`src/rtl/pkt_stream_feeder.sv`:
```
// pkt_stream_feeder: streams one packet from the packet-buffer SRAM
// through a 2-entry prefetch FIFO with per-word ctrl/count side-band.
module pkt_stream_feeder #(
  parameter int DWIDTH     = 64,
  parameter int CTRL_WIDTH = DWIDTH/8,
  parameter int AWIDTH     = 10,
  parameter int HDR_WORDS  = 3
) (
  input  logic                  i_clock,
  input  logic                  i_reset_n,
  input  logic                  start,
  input  logic [AWIDTH-1:0]     base_addr,
  input  logic [15:0]           len_words,
  input  logic [3:0]            last_bytes,
  output logic                  busy,
  output logic                  done,
  output logic                  ram_rd_en,
  output logic [AWIDTH-1:0]     ram_addr,
  input  logic [DWIDTH-1:0]     ram_rd_data,
  output logic [DWIDTH-1:0]     out_data,
  output logic [CTRL_WIDTH-1:0] out_ctrl,
  output logic                  out_wr,
  input  logic                  out_rdy,
  output logic [15:0]           data_count,
  output logic                  inside_payload
);

  typedef enum logic [1:0] {
    IDLE,
    RUN,
    DRAIN,
    FIN
  } state_t;

  state_t state_q, state_d;

  logic [AWIDTH-1:0]     addr_q;
  logic [15:0]           rd_left_q;
  logic [15:0]           len_q;
  logic [15:0]           pop_idx_q;
  logic [CTRL_WIDTH-1:0] last_ctrl_q;
  logic [CTRL_WIDTH-1:0] last_ctrl_d;
  logic [CTRL_WIDTH-1:0] pop_ctrl;
  logic [3:0]            lb_norm;
  logic                  inflight_q;
  logic                  out_last_q;
  logic [DWIDTH-1:0]     fifo_mem [2];
  logic                  fifo_wp_q;
  logic                  fifo_rp_q;
  logic [1:0]            fifo_cnt_q;
  logic [2:0]            commit;
  logic                  accept;
  logic                  issue;
  logic                  push;
  logic                  pop;

  assign accept = (state_q == IDLE) && start;
  assign push   = inflight_q;
  assign pop    = out_rdy && (fifo_cnt_q != 2'd0);

  // words still owed to the FIFO once this cycle's pop has left
  assign commit = {1'b0, fifo_cnt_q} + {2'b00, inflight_q}
                - {2'b00, pop};
  assign issue     = (state_q == RUN) && (commit < 3'd2);
  assign ram_rd_en = issue;
  assign ram_addr  = addr_q;

  always_comb begin
    lb_norm = last_bytes;
    if (last_bytes == 4'd0 || last_bytes > 4'd8) begin
      lb_norm = 4'd8;
    end
    last_ctrl_d = CTRL_WIDTH'(1) << (4'd8 - lb_norm);
  end

  always_comb begin
    pop_ctrl = '0;
    priority case (1'b1)
      (pop_idx_q == len_q - 16'd1): pop_ctrl = last_ctrl_q;
      (pop_idx_q == 16'd0):         pop_ctrl = CTRL_WIDTH'(8'hFF);
      default:                      pop_ctrl = '0;
    endcase
  end

  always_comb begin
    state_d = state_q;
    unique case (state_q)
      IDLE: begin
        if (start) begin
          state_d = (len_words == 16'd0) ? FIN : RUN;
        end
      end
      RUN: begin
        if (issue && rd_left_q == 16'd1) begin
          state_d = DRAIN;
        end
      end
      DRAIN: begin
        if (out_wr && out_last_q) begin
          state_d = FIN;
        end
      end
      FIN:     state_d = IDLE;
      default: state_d = IDLE;
    endcase
  end

  always_ff @(posedge i_clock or negedge i_reset_n) begin
    if (!i_reset_n) begin
      state_q     <= IDLE;
      busy        <= 1'b0;
      done        <= 1'b0;
      addr_q      <= '0;
      rd_left_q   <= '0;
      len_q       <= '0;
      last_ctrl_q <= '0;
      inflight_q  <= 1'b0;
    end else begin
      state_q    <= state_d;
      busy       <= (state_d == RUN) || (state_d == DRAIN);
      done       <= (state_d == FIN);
      inflight_q <= issue;
      if (accept) begin
        addr_q      <= base_addr;
        rd_left_q   <= len_words;
        len_q       <= len_words;
        last_ctrl_q <= last_ctrl_d;
      end else if (issue) begin
        addr_q    <= addr_q + 1'b1;
        rd_left_q <= rd_left_q - 16'd1;
      end
    end
  end

  always_ff @(posedge i_clock) begin
    if (push) begin
      fifo_mem[fifo_wp_q] <= ram_rd_data;
    end
  end

  always_ff @(posedge i_clock or negedge i_reset_n) begin
    if (!i_reset_n) begin
      fifo_wp_q      <= 1'b0;
      fifo_rp_q      <= 1'b0;
      fifo_cnt_q     <= 2'd0;
      out_wr         <= 1'b0;
      out_data       <= '0;
      out_ctrl       <= '0;
      data_count     <= '0;
      inside_payload <= 1'b0;
      out_last_q     <= 1'b0;
      pop_idx_q      <= '0;
    end else begin
      out_wr     <= pop;
      fifo_cnt_q <= fifo_cnt_q + {1'b0, push} - {1'b0, pop};
      if (push) begin
        fifo_wp_q <= ~fifo_wp_q;
      end
      if (pop) begin
        fifo_rp_q      <= ~fifo_rp_q;
        out_data       <= fifo_mem[fifo_rp_q];
        out_ctrl       <= pop_ctrl;
        data_count     <= pop_idx_q;
        inside_payload <= (pop_idx_q >= 16'(HDR_WORDS));
        out_last_q     <= (pop_idx_q == len_q - 16'd1);
        pop_idx_q      <= pop_idx_q + 16'd1;
      end
      if (accept) begin
        pop_idx_q <= '0;
      end
    end
  end

endmodule

```
`config.mk`:
```
export PLATFORM = asap7
export DESIGN_NAME = pkt_stream_feeder
export DESIGN_NICKNAME = d
export VERILOG_FILES = /design/src/rtl/pkt_stream_feeder.sv
export SDC_FILE = /design/constraint.sdc
export NUM_CORES = 1
export LEC_CHECK = 0
export ABC_CLOCK_PERIOD_IN_PS = 480
export BUFFER_PORTS_ARGS = -buffer_cell BUFx4_ASAP7_75t_R
export CAP_MARGIN = 40
export CORE_MARGIN = 2
export CORE_UTILIZATION = 58
export CORNER = TC
export DETAILED_ROUTE_END_ITERATION = 7
export GPL_TIMING_DRIVEN = 0
export PLACE_DENSITY_LB_ADDON = 0.25
export SYNTH_ARGS = -nofsm -noshare
export SYNTH_HDL_FRONTEND = slang
export SYNTH_SLANG_ARGS = --single-unit
```
`constraint.sdc`:
```
# times in ps, capacitances in fF
create_clock -name i_clock -period 480 [get_ports i_clock]
set_input_delay 96 -clock i_clock [delete_from_list [all_inputs] [get_ports i_clock]]
set_output_delay 96 -clock i_clock [all_outputs]
set_load 2 [all_outputs]
```
==> metrics.md, run 1 <==
| Metric | Value |
|---|---|
| Overall routing resource usage | `10.4%` |
| Minimum clock period | `448 ps` |
| Least-Margin Pin Slew | `142 ps` |
| Layout Skew | `7.68 ps` |
| Rel. slew slack | `55.7%` |
| Top_reg_cell synth | `DFFASRHQNx1` |
| Critical Path RT | `384 ps` |
| Top post-synthesis cells by count | `232 x AO21x1, 210 x INVx1, 166 x DFFASRHQNx1, 153 x NOR2x1, 128 x DFFHQNx1` |
| Fin. max-slew vios | `0` |
| Reg2Reg Depth | `8` |
| Hold Path Class | `in2async` |
| Syn Inst Count | `1363` |
| Routed via count | `13800` |
| Core ar. | `322 um^2` |
| Clock transition at the registers of the reported paths | `16 ps` |
| Max-cap check violation count | `0` |
| Overall routed net length | `4320 um` |
| Worst setup EP type | `primary output` |
| H-tree levels | `2` |
| WP data arrival | `352 ps` |
| Die Wd | `22.2 um` |
| Final hold vios | `0` |
| Final Wtd Congestion | `0.571` |
| Latest clock arrival within the worst-skew pair | `95 ps` |
| Clock Sinks | `294` |
| Async set or reset register ratio after synthesis | `56.5%` |
| Synth top area share | `32.8%` |
| Area leader, netlist | `DFFASRHQNx1` |
| Area growth, synth to finish | `21.6%` |
| CTS root buf | `BUFx4` |
| Row count | `66` |
| Worst IR Drop VDD | `4.74 mV` |
| Num CTS Buffers | `35` |
| Period utilisation layout | `93.3%` |
| Clock Tree Buf Depth | `3` |
| Remaining DRCs | `0` |
| Routed len/inst | `2.25 um` |
| Die Y | `22.2 um` |
| Crit Path Category | `reg2out` |
| CP Max Fanout | `17` |
| Setup violators final | `0` |
| Layout cell share with drive strength beyond 1 | `28.3%` |
| Run status | `completed` |
| RSZ-0062 raised after global routing | `false` |
| Yosys cell types | `38` |
| Synth area leaders | `DFFASRHQNx1 33%, DFFHQNx1 19%, AO21x1 11%` |
| R2R Setup Slk | `59 ps` |
| Worst Setup Start Kind | `flip-flop` |
| TritonCTS clock tree | `built` |
| # diodes | `0` |
| Final worst slack | `32.3 ps` |
| Initial core utilization | `59.5%` |
| I/O Buffers | `200` |
| Pin count of the biggest net entering global routing | `67` |
| Power Dens Cells | `16700 mW/mm^2` |
| Sequential share of the synthesized area | `52.3%` |
| Post_cts resized | `0` |
| Dpl ws | `28.8 ps` |
| F_max | `2.23 GHz` |
| Drt first pass iters | `4` |
| Total power | `0.00389 W` |
| Hpwl dp | `3220 um` |
| Mapped Area | `192 um^2` |
| FF+latch count, synth | `294` |
| Setup TNS | `0 ps` |
| DRT iter0 DRCs | `405` |
| Non-Filler Instances | `1925` |
| Die footprint | `492 um^2` |
| Leakage power | `172 nW` |
| Placed cell count | `1862` |
| Yosys Warn Count | `1` |
| Vias in the first global route | `12500` |
| Post-DRT Antenna Nets | `0` |
| Post-Syn Area per Cell | `0.141 um^2` |
| First-pass GRT wire length | `6630 um` |
| Reg-to-Reg Start | `fifo_cnt_q[0]` |
| IO Count | `201` |
| Count leader, synth | `AO21x1` |
| FF-to-FF End | `pop_idx_q[15]` |
| Via-per-instance ratio | `7.18` |
| GRT Residual Overflow | `0` |
| Final nets | `1866` |
critical path, cell delays in order, from the launching register on:
cell and delay, ps:
DFFASRHQNx1 66, OA21x2 29, AOI21x1 13, OR3x1 33
BUFx2 31, INVx2 39, BUFx4 41
per-stage QoR:
stage                     cell area, um^2  utilization, %  hold slack [ps]
after floorplan                       199               -             54.8
after global placement                223            69.3             56.3
after detailed placement              224            69.5             56.9
after CTS                             233            72.3             5.46
after global routing                  233            72.3             3.66
final                                 233            72.3             6.94
routing by layer:
metal / up-vias / routed length (um) / global-route usage [%]
M7: - / 0 / 0
M6: 0 / 0 / 0
M5: 0 / 234 / 3.20
M4: 211 / 558 / 3.10
M3: 1041 / 2150 / 21.6
M2: 7431 / 1380 / 22.9
M1: 5131 / - / -
worst max path at each step:
stage / slack [ps] / cells past startpoint / to / startpoint
floorplan: 71 / 8 / pop_idx_q[15] / out_rdy
global placement: 29 / 9 / pop_idx_q[15] / out_rdy
detailed placement: 29 / 9 / pop_idx_q[15] / out_rdy
CTS: 4 / 7 / ram_rd_en / fifo_cnt_q[1]
global route: 18 / 6 / ram_rd_en / inflight_q
finish: 32 / 6 / ram_rd_en / inflight_q
what timing repair did:
action | 4_1_cts | 5_1_grt
pin swaps | 0 | 0
hold buffers | 0 | 0
setup buffers | 1 | 1
endpoints found under the setup margin | 1 | 1
endpoints found under the hold margin | 0 | 0
state kept, by name, summed over array words and instances, names as in the netlist:
register / count
busy: 1
data_count: 16
done: 1
fifo_cnt_q: 2
fifo_mem: 128
fifo_rp_q: 1
fifo_wp_q: 1
inflight_q: 1
inside_payload: 1
last_ctrl_q: 8
len_q: 16
out_ctrl: 8
out_data: 64
out_last_q: 1
out_wr: 1
pop_idx_q: 16
ram_addr: 10
rd_left_q: 16
state_q: 2
layout make-up:
| class | instances | area [um^2] |
|---|---|---|
| sequential | 294 | 100 |
| fill | 1678 | 89.1 |
| multi-input combinational | 773 | 76.0 |
| timing repair buffer | 204 | 21.5 |
| inverter | 211 | 9.24 |
| clock buffer | 61 | 8.89 |
| tie | 166 | 7.26 |
| buffer | 83 | 6.14 |
| tap | 132 | 3.85 |
| clock inverter | 1 | 0.0729 |
cell usage in the layout (no fill, tap or decap), drive strengths merged, types with 3 or more instances in the layout:
master     instances
INV              212
OR2                4
NOR2             153
XOR2              15
OR5                9
DFFHQN           128
DFFASRHQN        166
NAND3              3
XNOR2             13
OA21              25
AO21             232
OA211             72
AO221             19
OR4                9
BUF              348
AND2              22
OAI21             14
TIEHI            166
AND3              27
NAND2             83
AND4              18
OR3               25
AOI21              9
AO32               3
AND5               7
report_power, final:
group	leakage (nW)	internal, W	switching, W
Sequential	57.0	0.00126	0.000238
Clock	11.7	0.000343	0.000253
Combinational	103	0.000909	0.000885
Total	172	0.00252	0.00138
cells by family after synthesis:
family,share of synthesized area [%]
adder cells (fa/ha/maj),0.0684
AO/OA/AOI/OAI,20.1
XOR/XNOR,2.34
other,0.0228
buffers and inverters,8.06
flip-flops,52.3
AND/OR/NAND/NOR,17.1
(Power assumes the default switching activity.)
==> run 2, diff against run 1 <==
--- a/config.mk
+++ b/config.mk
@@ -13,6 +13,7 @@
 export CORNER = TC
 export DETAILED_ROUTE_END_ITERATION = 7
 export GPL_TIMING_DRIVEN = 0
+export MAX_ROUTING_LAYER = M5
 export PLACE_DENSITY_LB_ADDON = 0.25
 export SYNTH_ARGS = -nofsm -noshare
 export SYNTH_HDL_FRONTEND = slang
==> run 2 against run 1 <==
Effect of this change: worst setup slack improved by 2.4 ps; utilization is the same; critical path depth unchanged; clock power is essentially flat; design area is the same; first-iteration DRC count decreased by 7.9%; fmax increased by 0.55%; combinational power barely moved.
==> metrics.md, run 2 (same netlist as run 1, synthesis figures left out) <==
| Metric | Value |
|---|---|
| Fillers | `1678 (unchanged)` |
| Vias in the first global route | `12500 (-0.096%)` |
| Via-per-instance ratio | `7.08 (-1.3%)` |
| Leakage power | `172 nW (unchanged)` |
| Least-Margin Pin Slew | `139 ps (-2.34 ps)` |
| Run status | `completed` |
| Crit Path Category | `reg2out` |
| TritonCTS clock tree | `built` |
| Minimum clock period | `445 ps (-2.44 ps)` |
| Most frequent cells in the layout | `232 x AO21x1, 210 x INVx1, 205 x BUFx4, 166 x DFFASRHQNx1, 166 x TIEHIx1` |
| WP data arrival | `349 ps (-2 ps)` |
| IO Count | `201 (unchanged)` |
| Die Wd | `22.2 um (unchanged)` |
| Critical Path RT | `384 ps (about the same)` |
| Area post-placement | `224 um^2 (unchanged)` |
| Routed len/inst | `2.24 um (-0.35%)` |
| FF-to-FF End | `pop_idx_q[15]` |
| Layout Skew | `7.80 ps (+0.124 ps)` |
| Top reg by flops | `fifo_mem` |
| Reg-to-Reg Start | `fifo_cnt_q[0]` |
| Num CTS Buffers | `35 (unchanged)` |
| Post-DRT Antenna Nets | `0 (unchanged)` |
| Final nets | `1866 (unchanged)` |
| Initial core utilization | `59.5% (unchanged)` |
| Overall routing resource usage | `13.6% (+3.2 points)` |
| I/O Buffers | `200 (unchanged)` |
| Die Y | `22.2 um (unchanged)` |
| # diodes | `0 (unchanged)` |
| Commonest non-fill, non-tap cell in the layout | `AO21x1` |
| Die footprint | `492 um^2 (unchanged)` |
| Setup TNS | `0 ps (unchanged)` |
| Remaining DRCs | `0 (unchanged)` |
| Power Dens Cells | `16700 mW/mm^2 (about the same)` |
| Dpl ws | `28.8 ps (-0.0539 ps)` |
| DRT iter0 DRCs | `373 (-7.9%)` |
| Pin count of the biggest net entering global routing | `67 (unchanged)` |
| Overall routed net length | `4310 um (-0.35%)` |
| F_max | `2.25 GHz (+0.55%)` |
| Worst Setup Start Kind | `flip-flop` |
| Worst setup EP type | `primary output` |
| Core ar. | `322 um^2 (unchanged)` |
| Rel. slew slack | `56.5% (+0.73 points)` |
| Routed via count | `13600 (-1.3%)` |
| CTS root buf | `BUFx4` |
| Total power | `0.00389 W (about the same)` |
| Fin. max-slew vios | `0 (unchanged)` |
| Final hold vios | `0 (unchanged)` |
| Final Wtd Congestion | `0.614 (+7.5%)` |
| CP Max Fanout | `17 (unchanged)` |
| Area growth, synth to finish | `21.6% (unchanged)` |
| GRT Residual Overflow | `0 (unchanged)` |
| Setup violators final | `0 (unchanged)` |
| Reg2Reg Depth | `8 (unchanged)` |
| Max-cap check violation count | `0 (unchanged)` |
| H-tree levels | `2 (unchanged)` |
| Latest clock arrival within the worst-skew pair | `95 ps (about the same)` |
| Max reg flops | `128 (unchanged)` |
| Clock transition at the registers of the reported paths | `16 ps (about the same)` |
| Period utilisation layout | `92.8% (-0.51 points)` |
| RSZ-0062 raised after global routing | `false` |
| Row count | `66 (unchanged)` |
| Post_cts resized | `0 (unchanged)` |
| Clock Tree Buf Depth | `3 (unchanged)` |
| First-pass GRT wire length | `6620 um (-0.11%)` |
| Hpwl dp | `3220 um (unchanged)` |
| Design area | `233 um^2 (unchanged)` |
| Drt first pass iters | `4 (unchanged)` |
| Core Util, Final | `72.3% (unchanged)` |
| CP Launch Point | `inflight_q` |
| Top flop regs | `fifo_mem (128), out_data (64)` |
| Final worst slack | `34.7 ps (+2.44 ps)` |
| R2R Setup Slk | `60 ps (about the same)` |
| Hold Path Class | `in2async` |
| Worst IR Drop VDD | `4.73 mV (-0.24%)` |
| Clock Sinks | `294 (unchanged)` |
| Layout cell share with drive strength beyond 1 | `28.3% (unchanged)` |
-- run 2: cell counts in the layout (fill, tap and decap cells not counted) --
Identical to the previous run, type by type.
-- run 2: repair_timing --
action,CTS,global route
endpoints found under the setup margin,1,1
hold buffers,0,0
endpoints found under the hold margin,0,0
setup buffers,1,1
-- run 2: worst max-delay path by stage --
stage                         end  slack [ps]  cells after the start
detailed placement  pop_idx_q[15]          29                      9
global placement    pop_idx_q[15]          29                      9
CTS                     ram_rd_en           3                      7
floorplan           pop_idx_q[15]          71                      8
finish                  ram_rd_en          35                      6
global route            ram_rd_en          18                      6
-- run 2: worst max-delay path, cell delays in order, from the launching register on --
cell         delay [ps]
DFFASRHQNx1          65
OA21x2               29
AOI21x1              13
OR3x1                33
BUFx2                31
INVx2                39
BUFx4                41
-- run 2: through the flow --
stage | hold slack (ps) | cells
CTS | 5.43 | 1925
floorplan | 54.8 | 1528
global route | 3.69 | 1925
finish | 7.06 | 1925
detailed placement | 56.9 | 1862
global placement | 56.3 | 1860
-- run 2: routing by layer --
layer	track usage (%)	vias to the layer above	routed length, um
M6	-	0	0
M3	21.6	963	2140
M4	2.81	184	501
M5	3.23	0	224
M7	-	-	0
M1	-	5131	-
M2	23.2	7358	1440
-- run 2: cell type report --
type	count	area, um^2	area share, %
Buffer	83	6.14	2.63
Clock buffer	61	8.89	3.81
Clock inverter	1	0.0729	0.0313
Inverter	211	9.24	3.96
Multi-Input combinational cell	773	76.0	32.6
Sequential cell	294	100	43.0
Tap cell	132	3.85	1.65
Tie cell	166	7.26	3.11
Timing Repair Buffer	204	21.5	9.21
-- run 2: power breakdown --
part	internal (W)	switching, W
Combinational	0.000909	0.000882
Sequential	0.00126	0.000239
Clock	0.000343	0.000252
Total	0.00252	0.00137
==> run 3, diff against run 2 <==
--- a/config.mk
+++ b/config.mk
@@ -5,12 +5,13 @@
 export SDC_FILE = /design/constraint.sdc
 export NUM_CORES = 1
 export LEC_CHECK = 0
-export ABC_CLOCK_PERIOD_IN_PS = 480
+export ABC_CLOCK_PERIOD_IN_PS = 510
 export BUFFER_PORTS_ARGS = -buffer_cell BUFx4_ASAP7_75t_R
 export CAP_MARGIN = 40
 export CORE_MARGIN = 2
 export CORE_UTILIZATION = 58
 export CORNER = TC
+export CTS_CLUSTER_DIAMETER = 8
 export DETAILED_ROUTE_END_ITERATION = 7
 export GPL_TIMING_DRIVEN = 0
 export MAX_ROUTING_LAYER = M5
==> constraint.sdc (replaced) <==
# times in ps, capacitances in fF
create_clock -name i_clock -period 510 [get_ports i_clock]
set_input_delay 102 -clock i_clock [delete_from_list [all_inputs] [get_ports i_clock]]
set_output_delay 102 -clock i_clock [all_outputs]
set_load 2 [all_outputs]
==> run 3 against run 2 <==
Effect of this change: first-iteration DRC count grew 7.5%; wire length about the same; sequential cell count is the same; sequential power decreased by 5%; utilization about the same; clock power is 5.9% lower; combinational power fell by 6%; critical path type unchanged.
==> metrics.md, run 3 (same netlist as run 1, synthesis figures left out) <==
| Metric | Value |
|---|---|
| Run status | `completed` |
| Max incr delay on CP | `80 ps (+15 ps)` |
| CTS root buf | `BUFx4` |
| Worst Setup Start Kind | `flip-flop` |
| Pin count of the biggest net entering global routing | `67 (unchanged)` |
| Top reg by flops | `fifo_mem` |
| CP Launch Point | `inflight_q` |
| CP Max Fanout | `11 (-6)` |
| Layout Skew | `7.33 ps (-0.476 ps)` |
| WP data arrival | `389 ps (+40 ps)` |
| Via-per-instance ratio | `7.06 (-0.33%)` |
| Clock Tree Buf Depth | `3 (unchanged)` |
| Period utilisation layout | `96.3%` |
| Commonest non-fill, non-tap cell in the layout | `AO21x1` |
| Fin. max-slew vios | `0 (unchanged)` |
| Initial core utilization | `59.5% (unchanged)` |
| Die footprint | `492 um^2 (unchanged)` |
| Post-CTS Setup Bufs | `0 (-1)` |
| Hpwl dp | `3220 um (unchanged)` |
| Rel. slew slack | `59.4% (+2.9 points)` |
| Clock Sinks | `294 (unchanged)` |
| H-tree levels | `2 (unchanged)` |
| Overall routed net length | `4310 um (about the same)` |
| Core ar. | `322 um^2 (unchanged)` |
| Num CTS Buffers | `35 (unchanged)` |
| Post-DRT Antenna Nets | `0 (unchanged)` |
| Leakage power | `172 nW (about the same)` |
| RSZ-0062 raised after global routing | `false` |
| Die Wd | `22.2 um (unchanged)` |
| Crit Path Category | `reg2out` |
| Hold Path Class | `in2async` |
| Crit path top cell by count | `BUFx2` |
| Routed via count | `13600 (-0.38%)` |
| FF-to-FF End | `pop_idx_q[15]` |
| Core Util, Final | `72.3% (about the same)` |
| Worst IR Drop VDD | `4.45 mV (-5.9%)` |
| Drt first pass iters | `4 (unchanged)` |
| Vias in the first global route | `12500 (-0.040%)` |
| Final worst slack | `18.8 ps (-15.9 ps)` |
| Worst path depth | `7 (+1)` |
| Area growth, synth to finish | `21.6% (about the same)` |
| Clock transition at the registers of the reported paths | `16 ps (about the same)` |
| GR Layer Usage M2 | `23.2% (about the same)` |
| TritonCTS clock tree | `built` |
| Final nets | `1865 (-0.054%)` |
| # diodes | `0 (unchanged)` |
| Dpl ws | `52.8 ps (+24.0 ps)` |
| R2R Setup Slk | `89 ps (+29 ps)` |
| Setup violators final | `0 (unchanged)` |
| Worst setup EP type | `primary output` |
| Power Dens Cells | `15700 mW/mm^2 (-5.9%)` |
| GRT Residual Overflow | `0 (unchanged)` |
| Least-Margin Pin Slew | `130 ps (-9.28 ps)` |
| Critical Path RT | `408 ps (+24 ps)` |
| Setup TNS | `0 ps (unchanged)` |
| Reg2Reg Depth | `8 (unchanged)` |
| Max-cap check violation count | `0 (unchanged)` |
| Grt peak-use layer | `M2` |
| Grt M3 use | `21.6% (about the same)` |
| Latest clock arrival within the worst-skew pair | `95 ps (about the same)` |
| Remaining DRCs | `0 (unchanged)` |
| IO Count | `201 (unchanged)` |
| Total power | `0.00366 W (-5.9%)` |
| Hold buffer count at CTS | `0 (unchanged)` |
| CP cell instances | `OA21x2 -> AOI21x1 -> OR3x1 -> BUFx2 -> INVx2 -> BUFx2 -> BUFx4` |
| Final hold vios | `0 (unchanged)` |
| Overall routing resource usage | `13.6% (about the same)` |
| Layout cell share with drive strength beyond 1 | `28.3% (-0.040 points)` |
| Area post-placement | `224 um^2 (unchanged)` |
| I/O Buffers | `200 (unchanged)` |
| Row count | `66 (unchanged)` |
| Buf/Inv on CP | `4 (+1)` |
| Minimum clock period | `491 ps` |
| Most frequent cells in the layout | `232 x AO21x1, 210 x INVx1, 205 x BUFx4, 166 x DFFASRHQNx1, 166 x TIEHIx1` |
| Max reg flops | `128 (unchanged)` |
| Design area | `233 um^2 (about the same)` |
| Top flop regs | `fifo_mem (128), out_data (64)` |
| Routed len/inst | `2.24 um (about the same)` |
| Crit path max-delay family | `buffers and inverters` |
| Final Wtd Congestion | `0.614 (unchanged)` |
| Post_cts resized | `0 (unchanged)` |
| F_max | `2.04 GHz` |
| DRT iter0 DRCs | `401 (+7.5%)` |
| Critical Path Sink | `ram_rd_en` |
| Die Y | `22.2 um (unchanged)` |
| M4 usage | `2.81% (unchanged)` |
| First-pass GRT wire length | `6620 um (about the same)` |
| Reg-to-Reg Start | `fifo_cnt_q[0]` |
| Slowest CP cell | `DFFASRHQNx1` |
run 3: through the flow:
| stage | std cells | hold WS [ps] |
|---|---|---|
| finish | 1924 | 12.9 |
| global route | 1924 | 9.69 |
| CTS | 1924 | 11.4 |
| detailed placement | 1862 | 56.9 |
| global placement | 1860 | 56.3 |
| floorplan | 1528 | 54.8 |
run 3: how the worst min path moves through the flow:
stage	startpoint	endpoint	slack, ps	cells past startpoint
floorplan	last_ctrl_q[2]	last_ctrl_q[2]	55	1
global placement	last_ctrl_q[4]	last_ctrl_q[4]	56	1
detailed placement	last_ctrl_q[6]	last_ctrl_q[6]	57	1
CTS	i_reset_n	out_data[46]	11	1
global route	i_reset_n	out_data[46]	10	1
finish	i_reset_n	out_data[46]	13	1
run 3: metal layers:
layer  wire length, um  part of all wire [%]  vias up
M7                   0                     0        -
M6                   0                     0        0
M5                 228                   5.3        0
M4                 514                    12      190
M3                2130                    50      990
M2                1430                    33     7275
M1                   -                     -     5129
run 3: layout make-up:
| cell class | count | area, um^2 |
|---|---|---|
| tie | 166 | 7.26 |
| timing repair buffer | 202 | 21.3 |
| inverter | 211 | 9.24 |
| fill | 1675 | 89.2 |
| buffer | 84 | 6.21 |
| tap | 132 | 3.85 |
| sequential | 294 | 100 |
| clock inverter | 1 | 0.0729 |
| multi-input combinational | 773 | 76.0 |
| clock buffer | 61 | 8.89 |
run 3: power by group:
| part | internal [W] | total [W] | switching [W] |
|---|---|---|---|
| Sequential | 0.00119 | 0.00142 | 0.000227 |
| Combinational | 0.000855 | 0.00168 | 0.000828 |
| Clock | 0.000323 | 0.000560 | 0.000237 |
run 3: worst register-to-register path: cells and delay by family (launching register included):
kind                   cells  stage delay (ps)
XOR/XNOR                   1               37
buffers and inverters      1               24
AND/OR/NAND/NOR            6              261
flip-flops                 1               81
